$ cat src/rtl/shield_scheduler_pkg.sv
// shield_pkg: FSM states, slot table and counter width shared by the shield scheduler.
package shield_pkg;
   typedef enum logic [1:0] {IDLE, COOLDOWN, VISIBLE, ACTIVE} shield_state_t;
   typedef logic [1:0] slot_t;
   localparam int CNT_W = 16;
   localparam logic [10:0] SLOT_X [4] = '{11'd300, 11'd700, 11'd150, 11'd900};
   localparam logic [10:0] SLOT_Y [4] = '{11'd200, 11'd450, 11'd600, 11'd150};
endpackage

$ cat src/rtl/shield_scheduler_frame_counter.sv
// frame_counter: loadable frame down-counter; done pulses on a tick while the count is 1.
module frame_counter
   import shield_pkg::*;
#(
   parameter int W = CNT_W
) (
   input  logic         clk,
   input  logic         rst,
   input  logic         tick,
   input  logic         load,
   input  logic [W-1:0] load_val,
   output logic         done,
   output logic [W-1:0] cnt_d
);
   logic [W-1:0] cnt_q;
   always_comb begin
      done  = tick && cnt_q == W'(1);
      cnt_d = load ? load_val : (tick && cnt_q > W'(1)) ? cnt_q - W'(1) : cnt_q;
   end
   always_ff @(posedge clk) begin
      if (rst) cnt_q <= '0;
      else     cnt_q <= cnt_d;
   end
endmodule

$ cat src/rtl/shield_scheduler.sv
// shield_scheduler: respawn delay, pickup spawn, shield grant and loss per game round.
// Define SHIELD_TIMEOUT_EN to expire the shield after SHIELD_FRAMES frames.
module shield_scheduler
   import shield_pkg::*;
#(
   parameter int OFFSET         = 64,
   parameter int RESPAWN_FRAMES = 180,
   parameter int SHIELD_FRAMES  = 240
) (
   input  logic        clk,
   input  logic        rst,
   input  logic        start_game,
   input  logic        frame_tick,
   input  logic [9:0]  hit,
   input  logic [10:0] xpos_donkey,
   input  logic [10:0] ypos_donkey,
   output logic        shield_visible,
   output logic [10:0] xpos_shield,
   output logic [10:0] ypos_shield,
   output logic        is_shielded,
   output logic [7:0]  shield_frames_left
);
   shield_state_t state_q, state_d;
   slot_t slot_q, slot_d;
   logic load, tick_en, done, in_box;
   logic [CNT_W-1:0] load_val, cnt_d;
   logic vis_q, vis_d, shd_q, shd_d;
   logic [10:0] xs_q, xs_d, ys_q, ys_d;

   frame_counter #(.W(CNT_W)) u_cnt (
      .clk(clk), .rst(rst), .tick(tick_en), .load(load),
      .load_val(load_val), .done(done), .cnt_d(cnt_d)
   );

   // 12-bit compare so slot origin + OFFSET cannot wrap
   assign in_box = {1'b0, SLOT_X[slot_q]} <= {1'b0, xpos_donkey}
                && {1'b0, xpos_donkey} < {1'b0, SLOT_X[slot_q]} + 12'(OFFSET)
                && {1'b0, SLOT_Y[slot_q]} <= {1'b0, ypos_donkey}
                && {1'b0, ypos_donkey} < {1'b0, SLOT_Y[slot_q]} + 12'(OFFSET);

   always_comb begin
      state_d  = state_q;
      slot_d   = slot_q;
      load     = 1'b0;
      load_val = '0;
      tick_en  = 1'b0;
      if (!start_game) begin
         state_d = IDLE;
         slot_d  = '0;
         load    = 1'b1;
      end else begin
         unique case (state_q)
            IDLE: begin
               state_d  = COOLDOWN;
               load     = 1'b1;
               load_val = CNT_W'(RESPAWN_FRAMES);
            end
            COOLDOWN: begin
               tick_en = frame_tick;
               if (done) state_d = VISIBLE;
            end
            VISIBLE: begin
               if (in_box) begin
                  state_d  = ACTIVE;
                  slot_d   = slot_q + 2'd1;
                  load     = 1'b1;
                  load_val = CNT_W'(SHIELD_FRAMES);
               end
            end
            ACTIVE: begin
`ifdef SHIELD_TIMEOUT_EN
               tick_en = frame_tick;
`endif
               if (|hit || done) begin
                  state_d  = COOLDOWN;
                  load     = 1'b1;
                  load_val = CNT_W'(RESPAWN_FRAMES);
               end
            end
            default: state_d = IDLE;
         endcase
      end
      vis_d = state_d == VISIBLE;
      shd_d = state_d == ACTIVE;
      xs_d  = state_d == IDLE ? 11'd0 : SLOT_X[slot_d];
      ys_d  = state_d == IDLE ? 11'd0 : SLOT_Y[slot_d];
   end

   always_ff @(posedge clk) begin
      if (rst) begin
         state_q <= IDLE;
         slot_q  <= '0;
         vis_q   <= 1'b0;
         shd_q   <= 1'b0;
         xs_q    <= '0;
         ys_q    <= '0;
      end else begin
         state_q <= state_d;
         slot_q  <= slot_d;
         vis_q   <= vis_d;
         shd_q   <= shd_d;
         xs_q    <= xs_d;
         ys_q    <= ys_d;
      end
   end

`ifdef SHIELD_TIMEOUT_EN
   logic [7:0] left_q, left_d;
   assign left_d = !shd_d ? 8'd0 : (cnt_d > CNT_W'(255)) ? 8'd255 : cnt_d[7:0];
   always_ff @(posedge clk) begin
      if (rst) left_q <= '0;
      else     left_q <= left_d;
   end
   assign shield_frames_left = left_q;
`else
   logic unused_cnt;
   assign unused_cnt = ^cnt_d;
   assign shield_frames_left = 8'd0;
`endif

   assign shield_visible = vis_q;
   assign is_shielded    = shd_q;
   assign xpos_shield    = xs_q;
   assign ypos_shield    = ys_q;
endmodule
$ cat config.mk
export PLATFORM = ihp-sg13g2
export DESIGN_NAME = shield_scheduler
export DESIGN_NICKNAME = d
export VERILOG_FILES = /design/src/rtl/shield_scheduler_pkg.sv /design/src/rtl/shield_scheduler_frame_counter.sv /design/src/rtl/shield_scheduler.sv
export SDC_FILE = /design/constraint.sdc
export NUM_CORES = 1
export LEC_CHECK = 0
export ABC_AREA = 1
export BUFFER_PORTS_ARGS = -buffer_cell sg13g2_buf_4
export CORE_MARGIN = 20
export CORE_UTILIZATION = 48
export CTS_CLUSTER_SIZE = 8
export DETAILED_ROUTE_END_ITERATION = 8
export PLACE_DENSITY = 0.84
export SETUP_SLACK_MARGIN = 0.2
export SLEW_MARGIN = 20
export SYNTH_ARGS = -nofsm -noshare
export SYNTH_HDL_FRONTEND = slang
export SYNTH_SLANG_ARGS = --single-unit
export TNS_END_PERCENT = 100
$ cat constraint.sdc
create_clock -name clk -period 1.6 [get_ports clk]
set_input_delay 0.16 -clock clk [delete_from_list [all_inputs] [get_ports clk]]
set_output_delay 0.16 -clock clk [all_outputs]
set_load 0.05 [all_outputs]
==> results.yml, run 1 <==
status:
  status: "finished with violations"
  violations: "setup timing"
yosys:
  synth_comb_area_leader: "simple AND/OR/NAND/NOR gates"
  yosysUniqueCellTypes: 31
  yosys.area_share.simple_pct: 34.6
  netlist_instances: 302
  ys_seq_area_share_pct: 43.6
  synth_top_area_share_pct: 43.6
  yosysWarnings: 1
  synth_area_leader_cell: "dfrbpq_1"
  avgSynthCellArea_um2: 13.0
  synth_compound_area_share_pct: 8.62
  ys_top_cells_by_area: "dfrbpq_1 (44%), nand2_1 (10%), nor2_1 (8.1%)"
  synth-xor-area-share_pct: 1.84
  synth_seq_cells: 35
  synth_mux_area_share_pct: 0
  synth_area_mm2: 0.00394
worst_setup_path:
  path_cells: "buf_2, nand2_2, nand2_1, nand2_2, nand2_2, nand2_2, nand2_1, nand2_1, nand2_1, nand2_1, nand2_1, nand2b_1, nand3_1, nand3_1, buf_2, o21ai_1, nor2b_2"
  crit_family: "simple AND/OR/NAND/NOR gates"
  rrSetupSlack_ns: -0.03
  rr_worst_depth: 17
  r2r-start: "slot_q[1]"
  worst_ep_arrival_time_ns: 1.73
  max_stage_delay_ns: 0.25
  cp_max_fo: 7
  r2r_end: "u_cnt.cnt_q[2]"
  cp-start-kind: "flop"
  cp_slowest_cell: "dfrbpq_2"
  critPathRequiredTime_ns: 1.71
  path_common_cell: "nand2_1"
  cp_num_buf_inv: 2
  path_class: "flop to flop"
  cp-end-kind: "flop"
power_and_ir_drop:
  clkPwrFrac_pct: 22.7
  p_leak_nw: 182
  ir_drop_v: 0.00361
  p_per_area_mw_per_mm2: 340
  combPwrFrac_pct: 12.2
  switchingPower_mw: 0.346
  p_int_mw: 1.50
  seqPwrFrac_pct: 65.2
  switching_share_pct: 18.7
drt:
  wl_per_cell_um: 19.1
  drc: 0
  firstDrtPassIters: 4
  vias: 2070
  postRouteWirelength_um: 8250
  ant_nets: 0
  drt_iter0_drc: 107
  via_per_inst: 4.79
final_layout:
  fin_area_mm2: 0.00545
  drive_gt1_share_pct: 27.3
  final_cell_mix: "buf_4 (61), nand2_1 (46), inv_1 (40)"
  layout.nets: 465
  fillers: 406
  final_util_pct: 69.4
  finalNonFillerCells: 432
  multi_input_area_mm2: 0.00188
  ff_latch_area_mm2: 0.00172
  antenna_cells_inserted: 0
  mostFrequentLayoutCell: "buf_4"
  area_growth_pct: 38.4
floorplan:
  dieArea_mm2: 0.0170
  start_util_pct: 50.2
  row_count: 23
  core-area_mm2: 0.00785
  ioPinCount: 68
  tap_cells: 0
  die_h_um: 131
  die-width_um: 131
global_route:
  grt_use_total_pct: 6.75
  grt_pass1_wl_um: 12800
  first_global_vias: 2078
  antenna_found_initial: 0
  grt_max_degree: 9
  grt_overflow: 0
min_path:
  min_from: "rst"
  hold_depth: 2
  hold_class: "input pin to flop"
  min_to: "u_cnt.cnt_q[7]"
place:
  gp_congestion: 0.576
  port_buffers: 52
  dp_hpwl_um: 6490
  placed_cells: 397
  place_area_mm2: 0.00498
clocking:
  cts_tree: "done"
  clock-sinks: 35
  cts_root_buffer: "buf_4"
  clkTransAtPathRegs_ns: 0.04
  numCtsBuffers: 9
  insertion_delay_ns: 0.22
  clockBufferDepth: 2
  htree_levels: 3
timing:
  slew_viol_final: 0
  hold_violations: 0
  tightestPinTransition_ns: 0.211
  timing.hold.ws_ns: 0.0929
  fin_crit_sh_pct: 102
  timing.fmax_ghz: 0.614
  rsz0062_at_grt: "true"
  setup_viol: 8
  max-slew-margin-rel_pct: 91.6
  fanout_violations: 0
  setup_ws_ns: -0.0274
  skew_ns: 0.00406
  min_period_ns: 1.63
run:
  drv_cap: 0
==> flip-flops by register name (all words and copies together) (netlist names) <==
register,flops
u_cnt.cnt_q,16
is_shielded,1
ypos_shield,7
xpos_shield,6
state_q,2
shield_visible,1
slot_q,2
==> metrics by stage <==
step	power, mW	setup TNS (ns)	setup WS [ns]
after global placement	1.42	0	0.00816
after floorplan	1.35	0	0.170
final	1.85	-0.0882	-0.0274
after global routing	1.92	-3.57	-0.161
after CTS	1.85	0	0.00478
after detailed placement	1.43	-0.0922	-0.0219
==> cells by family after synthesis <==
family          count (synthesis)
xor+xnor                        5
simple gates                  164
flops                          35
compound gates                 35
other cells                     2
buf+inv                        61
==> synth_stat cells <==
| library cell | instances |
|---|---|
| dfrbpq_1 | 35 |
| tielo | 1 |
| inv_8 | 1 |
| nand3b_1 | 2 |
| xnor2_1 | 2 |
| nor2_2 | 4 |
| nand4_1 | 2 |
| buf_2 | 2 |
| nor2_1 | 44 |
| and2_1 | 4 |
| nand2_1 | 54 |
| nand2_2 | 7 |
| a22oi_1 | 5 |
| inv_2 | 1 |
| nand3_1 | 13 |
| nand2b_1 | 11 |
| a21o_1 | 2 |
| tiehi | 1 |
| a21oi_2 | 1 |
| inv_1 | 38 |
| o21ai_1 | 8 |
| buf_1 | 17 |
| nor2b_1 | 5 |
| nor3_1 | 12 |
| nor4_1 | 4 |
| xor2_1 | 3 |
| buf_4 | 1 |
| buf_16 | 1 |
| nor3_2 | 1 |
| or4_1 | 1 |
| a21oi_1 | 19 |
==> metal layers <==
layer	wire, µm	vias to the layer above	global-route usage, %
Metal4	128	0	0
Metal5	0	-	0
Metal1	-	1170	-
Metal3	3580	31	10.7
Metal2	4540	869	17.1
==> worst max path at each step <==
stage	startpoint	end	slack [ns]	cells past startpoint
3_5_place_dp	slot_q[1]	u_cnt.cnt_q[2]	-0.02	17
3_3_place_gp	slot_q[1]	u_cnt.cnt_q[0]	0.008	15
5_1_grt	slot_q[1]	u_cnt.cnt_q[2]	-0.16	17
2_1_floorplan	slot_q[0]	xpos_shield[4]	0.17	16
6_report	slot_q[1]	u_cnt.cnt_q[2]	-0.03	17
4_1_cts	slot_q[1]	xpos_shield[4]	0.005	18
==> layout make-up <==
| cell class | instances | area share, % |
|---|---|---|
| Sequential cell | 35 | 31.5 |
| Multi-Input combinational cell | 204 | 34.4 |
| Clock buffer | 9 | 2.40 |
| Timing Repair Buffer | 90 | 20.2 |
| Tie cell | 49 | 6.53 |
| Inverter | 40 | 4.43 |
| Clock inverter | 5 | 0.500 |
==> power groups by stage <==
stage | combinational [mW] | clock [mW] | sequential, mW
after floorplan | 0.120 | 0 | 1.23
after global placement | 0.202 | 0 | 1.22
after detailed placement | 0.208 | 0 | 1.22
after CTS | 0.213 | 0.431 | 1.21
after global routing | 0.245 | 0.466 | 1.21
final | 0.225 | 0.419 | 1.21
==> what timing repair did <==
| item | CTS | global route |
|---|---|---|
| gates resized for setup | 17 | 21 |
| pin swaps | 11 | 7 |
| endpoints found under the setup margin | 32 | 33 |
| hold buffers | 0 | 0 |
| setup buffers | 13 | 8 |
No activity file was read; power rests on OpenSTA's default activity.
==> run 2, diff against run 1 <==
Settings changed: CELL_PAD_IN_SITES_DETAIL_PLACEMENT set to 1, CELL_PAD_IN_SITES_GLOBAL_PLACEMENT set to 1, CORE_UTILIZATION 48 to 36, PLACE_DENSITY 0.84 to 0.85.
==> run 2 against run 1 <==
Net effect: the flow still finishes with violations (setup timing); final cell count rose by 1.6%; register-to-register slack got worse by 0.06 ns; power rose by 2.3%; clock skew rose by 0.0027 ns; critical endpoint is now u_cnt.cnt_q[10]; highest routed layer unchanged.
==> results.yml, run 2 (synthesis gave the netlist of run 1 again) <==
power_and_ir_drop:
  switchingPower_mw: 0.369
  p_leak_nw: 273
  ir_drop_v: 0.00269
  seqPwrFrac_pct: 63.7
  p_per_area_mw_per_mm2: 339
  switching_share_pct: 19.5
  p_int_mw: 1.52
  combPwrFrac_pct: 12.5
  clkPwrFrac_pct: 23.7
worst_setup_path:
  critPathRequiredTime_ns: 1.70
  worst_ep_arrival_time_ns: 1.79
  r2r_end: "u_cnt.cnt_q[10]"
  cp-start-kind: "flop"
  path_class: "flop to flop"
  rrSetupSlack_ns: -0.09
  cp_max_fo: 7
  rr_worst_depth: 14
  r2r-start: "slot_q[1]"
  cp-end-kind: "flop"
final_layout:
  antenna_cells_inserted: 0
  area_growth_pct: 41.9
  final_cell_mix: "buf_4 (62), inv_1 (43), nand2_1 (37)"
  finalNonFillerCells: 439
  fillers: 770
  drive_gt1_share_pct: 30.3
  regMostFlops: "u_cnt.cnt_q"
  mostFrequentLayoutCell: "buf_4"
  ff_latch_area_mm2: 0.00172
  multi_input_area_mm2: 0.00193
  largest_register_ffs: 16
  layout.nets: 470
timing:
  skew_ns: 0.00673
  timing.fmax_ghz: 0.593
  setup_ws_ns: -0.0869
  timing.hold.ws_ns: 0.0864
  fin_crit_sh_pct: 105
  setup_viol: 25
  setup_tns_ns: -1.46
  fanout_violations: 0
  slew_viol_final: 0
  rsz0062_at_grt: "true"
  hold_violations: 0
  max-slew-margin-rel_pct: 89.4
  tightestPinTransition_ns: 0.267
  min_period_ns: 1.69
place:
  dp_slack_ns: -0.0572
  gp_congestion: 0.547
  placed_cells: 403
  port_buffers: 52
  dp_hpwl_um: 7580
drt:
  firstDrtPassIters: 4
  via_per_inst: 4.91
  vias: 2154
  drt_iter0_drc: 125
  ant_nets: 0
  wl_per_cell_um: 21.9
  postRouteWirelength_um: 9610
  drc: 0
min_path:
  min_to: "u_cnt.cnt_q[7]"
  hold_class: "input pin to flop"
  hold_depth: 2
  min_from: "rst"
clocking:
  htree_levels: 3
  cts_tree: "done"
  insertion_delay_ns: 0.23
  clock-sinks: 35
  clockBufferDepth: 2
  clkTransAtPathRegs_ns: 0.04
  ctsHoldBuffers: 0
  numCtsBuffers: 9
  cts_root_buffer: "buf_4"
global_route:
  grt_overflow: 0
  grt_max_degree: 9
  antenna_found_initial: 0
  first_global_vias: 2411
  grt_use_total_pct: 6.33
  grt_pass1_wl_um: 15000
floorplan:
  start_util_pct: 38.4
  dieArea_mm2: 0.0209
  die-width_um: 145
  ioPinCount: 68
  die_h_um: 145
  tap_cells: 0
  core-area_mm2: 0.0102
  row_count: 26
status:
  violations: "setup timing"
  status: "finished with violations"
run:
  drv_cap: 0
[run 2: through the flow]
stage / total power [mW] / instance area [µm²] / utilization [%]
3_3_place_gp: 1.43 / 5030 / 49.1
3_5_place_dp: 1.43 / 5030 / 49.1
4_1_cts: 1.90 / 5460 / 53.3
2_1_floorplan: 1.35 / 4290 / -
6_report: 1.89 / 5580 / 54.6
5_1_grt: 1.96 / 5580 / 54.6
[run 2: cell type report]
cell class,count,share of cell area (%)
Timing Repair Buffer,95,21.0
Inverter,40,4.16
Clock buffer,11,2.60
Clock inverter,5,0.487
Tie cell,49,6.37
Sequential cell,35,30.8
Multi-Input combinational cell,204,34.6
[run 2: worst max-delay path by stage]
| stage | endpoint | start |
|---|---|---|
| after floorplan | xpos_shield[4] | slot_q[0] |
| after global placement | u_cnt.cnt_q[2] | slot_q[1] |
| after detailed placement | u_cnt.cnt_q[10] | slot_q[1] |
| after CTS | xpos_shield[8] | slot_q[1] |
| after global routing | xpos_shield[4] | slot_q[1] |
| final | u_cnt.cnt_q[10] | slot_q[1] |
[run 2: power groups by stage]
stage,Combinational [mW],Clock (mW),Sequential (mW)
global placement,0.207,0,1.22
global route,0.261,0.490,1.21
floorplan,0.120,0,1.23
finish,0.237,0.449,1.21
CTS,0.227,0.464,1.21
detailed placement,0.214,0,1.22
[run 2: critical path: stages, from the launching register on]
cell      delay [ns]
dfrbpq_2        0.23
inv_2           0.06
buf_1           0.10
nand2b_1        0.07
nand2_1         0.07
nor4_1          0.22
a21oi_2         0.10
nand2_1         0.05
nor2_2          0.04
nand3_1         0.07
buf_1           0.08
nand3_1         0.12
nand2b_2        0.18
buf_8           0.11
a21oi_2         0.06
[run 2: layer usage]
| metal | global-route usage, % | wire length, µm | part of all wire [%] |
|---|---|---|---|
| Metal5 | 0 | 0 | 0 |
| Metal4 | 0 | 161 | 1.7 |
| Metal3 | 9.47 | 3950 | 41 |
| Metal2 | 16.7 | 5500 | 57 |
[run 2: repair_timing]
action / in CTS / in global routing
setup buffers: 13 / 7
pin swaps: 12 / 12
endpoints found under the setup margin: 33 / 33
resized for setup: 31 / 17
==> run 3, diff against run 2 <==
Settings changed: CTS_BUF_LIST set to sg13g2_buf_4 sg13g2_buf_8 sg13g2_buf_16.
==> run 3 against run 2 <==
Net effect: the run still ends with setup timing unresolved; non-clock buffer count stayed put; sequential share of layout area is essentially flat; critical path depth is the same; die area is the same; combinational power about the same; final cell count did not move; clock skew is essentially flat; routed wire length fell by 0.25%; highest routed layer unchanged; largest power group unchanged; sequential power about the same; setup slack worse by 0.0028 ns.
==> results.yml, run 3 (synthesis gave the netlist of run 1 again) <==
global_route:
  grt_max_degree: 9
  grt_pass1_wl_um: 15000
  grt_overflow: 0
  grt_use_total_pct: 6.31
  antenna_found_initial: 0
  first_global_vias: 2408
min_path:
  hold_depth: 2
  min_to: "u_cnt.cnt_q[7]"
  min_from: "rst"
  hold_class: "input pin to flop"
timing:
  setup_viol: 25
  fanout_violations: 0
  hold_violations: 0
  skew_ns: 0.00675
  max-slew-margin-rel_pct: 89.4
  rsz0062_at_grt: "true"
  setup_tns_ns: -1.49
  timing.hold.ws_ns: 0.0849
  timing.fmax_ghz: 0.592
  min_period_ns: 1.69
  tightestPinTransition_ns: 0.267
  slew_viol_final: 0
  setup_ws_ns: -0.0898
  fin_crit_sh_pct: 106
worst_setup_path:
  rrSetupSlack_ns: -0.09
  path_class: "flop to flop"
  cp-start-kind: "flop"
  cp_max_fo: 7
  startpoint: "slot_q[1]"
  r2r-start: "slot_q[1]"
  rr_worst_depth: 14
  r2r_end: "u_cnt.cnt_q[10]"
  critPathRequiredTime_ns: 1.70
  worst_ep_arrival_time_ns: 1.79
  cp-end-kind: "flop"
final_layout:
  area_growth_pct: 41.8
  antenna_cells_inserted: 0
  layout.nets: 470
  fillers: 769
  regMostFlops: "u_cnt.cnt_q"
  final_util_pct: 54.5
  fin_area_mm2: 0.00558
  finalNonFillerCells: 439
  largest_register_ffs: 16
  mostFrequentLayoutCell: "buf_4"
  final_cell_mix: "buf_4 (62), inv_1 (45), nand2_1 (37)"
  drive_gt1_share_pct: 30.3
drt:
  drc: 0
  via_per_inst: 4.89
  ant_nets: 0
  postRouteWirelength_um: 9590
  firstDrtPassIters: 4
  wl_per_cell_um: 21.8
  vias: 2147
  drt_iter0_drc: 106
place:
  port_buffers: 52
  dp_hpwl_um: 7580
  place_area_mm2: 0.00503
  placed_cells: 403
  dp_slack_ns: -0.0572
  gp_congestion: 0.547
floorplan:
  core-area_mm2: 0.0102
  start_util_pct: 38.4
  die_h_um: 145
  row_count: 26
  die-width_um: 145
  ioPinCount: 68
  tap_cells: 0
  dieArea_mm2: 0.0209
status:
  status: "finished with violations"
  violations: "setup timing"
clocking:
  cts_root_buffer: "buf_4"
  clockBufferDepth: 2
  htree_levels: 3
  cts_tree: "done"
  insertion_delay_ns: 0.23
  clock-sinks: 35
  numCtsBuffers: 9
  ctsHoldBuffers: 0
  clkTransAtPathRegs_ns: 0.04
power_and_ir_drop:
  p_leak_nw: 273
  p_per_area_mw_per_mm2: 337
  ir_drop_v: 0.00269
  p_total_mw: 1.88
run:
  drv_cap: 0
[run 3: cell count changes in the layout (fill, tap and decap cells not counted), sizes merged]
cell / delta
buf: -2
inv: +2
[run 3: worst max-delay path by stage]
stage	cells past startpoint	to
after global placement	17	u_cnt.cnt_q[2]
final	14	u_cnt.cnt_q[10]
after floorplan	16	xpos_shield[4]
after CTS	16	xpos_shield[8]
after global routing	17	xpos_shield[4]
after detailed placement	17	u_cnt.cnt_q[10]
[run 3: report_power, final]
group	total [mW]	internal, mW	switching, mW
clock network	0.440	0.219	0.221
registers	1.21	1.20	0.00632
logic	0.237	0.0944	0.142
[run 3: area by class of cell]
class | count | area [µm²] | area share (%)
Inverter | 40 | 232 | 4.16
Timing Repair Buffer | 95 | 1170 | 21.0
Tie cell | 49 | 356 | 6.37
Clock buffer | 9 | 131 | 2.34
Multi-Input combinational cell | 204 | 1930 | 34.6
Sequential cell | 35 | 1720 | 30.8
Clock inverter | 7 | 38.1 | 0.683
[run 3: critical path, stage by stage (launching register included)]
cell      delay (ns)
dfrbpq_2        0.23
inv_2           0.06
buf_1           0.10
nand2b_1        0.07
nand2_1         0.07
nor4_1          0.22
a21oi_2         0.10
nand2_1         0.05
nor2_2          0.04
nand3_1         0.07
buf_1           0.09
nand3_1         0.12
nand2b_2        0.18
buf_8           0.11
a21oi_2         0.06
[run 3: routing by layer]
layer   vias to the layer above  track usage, %  wire [µm]
Metal3                       31            9.47       3960
Metal4                        0               0        152
Metal1                     1188               -          -
Metal5                        -               0          0
Metal2                      928            16.7       5470
[run 3: repair_timing]
action	CTS	global route
pin swaps	12	12
setup buffers	13	7
gates resized for setup	31	17
setup endpoints to repair	33	33
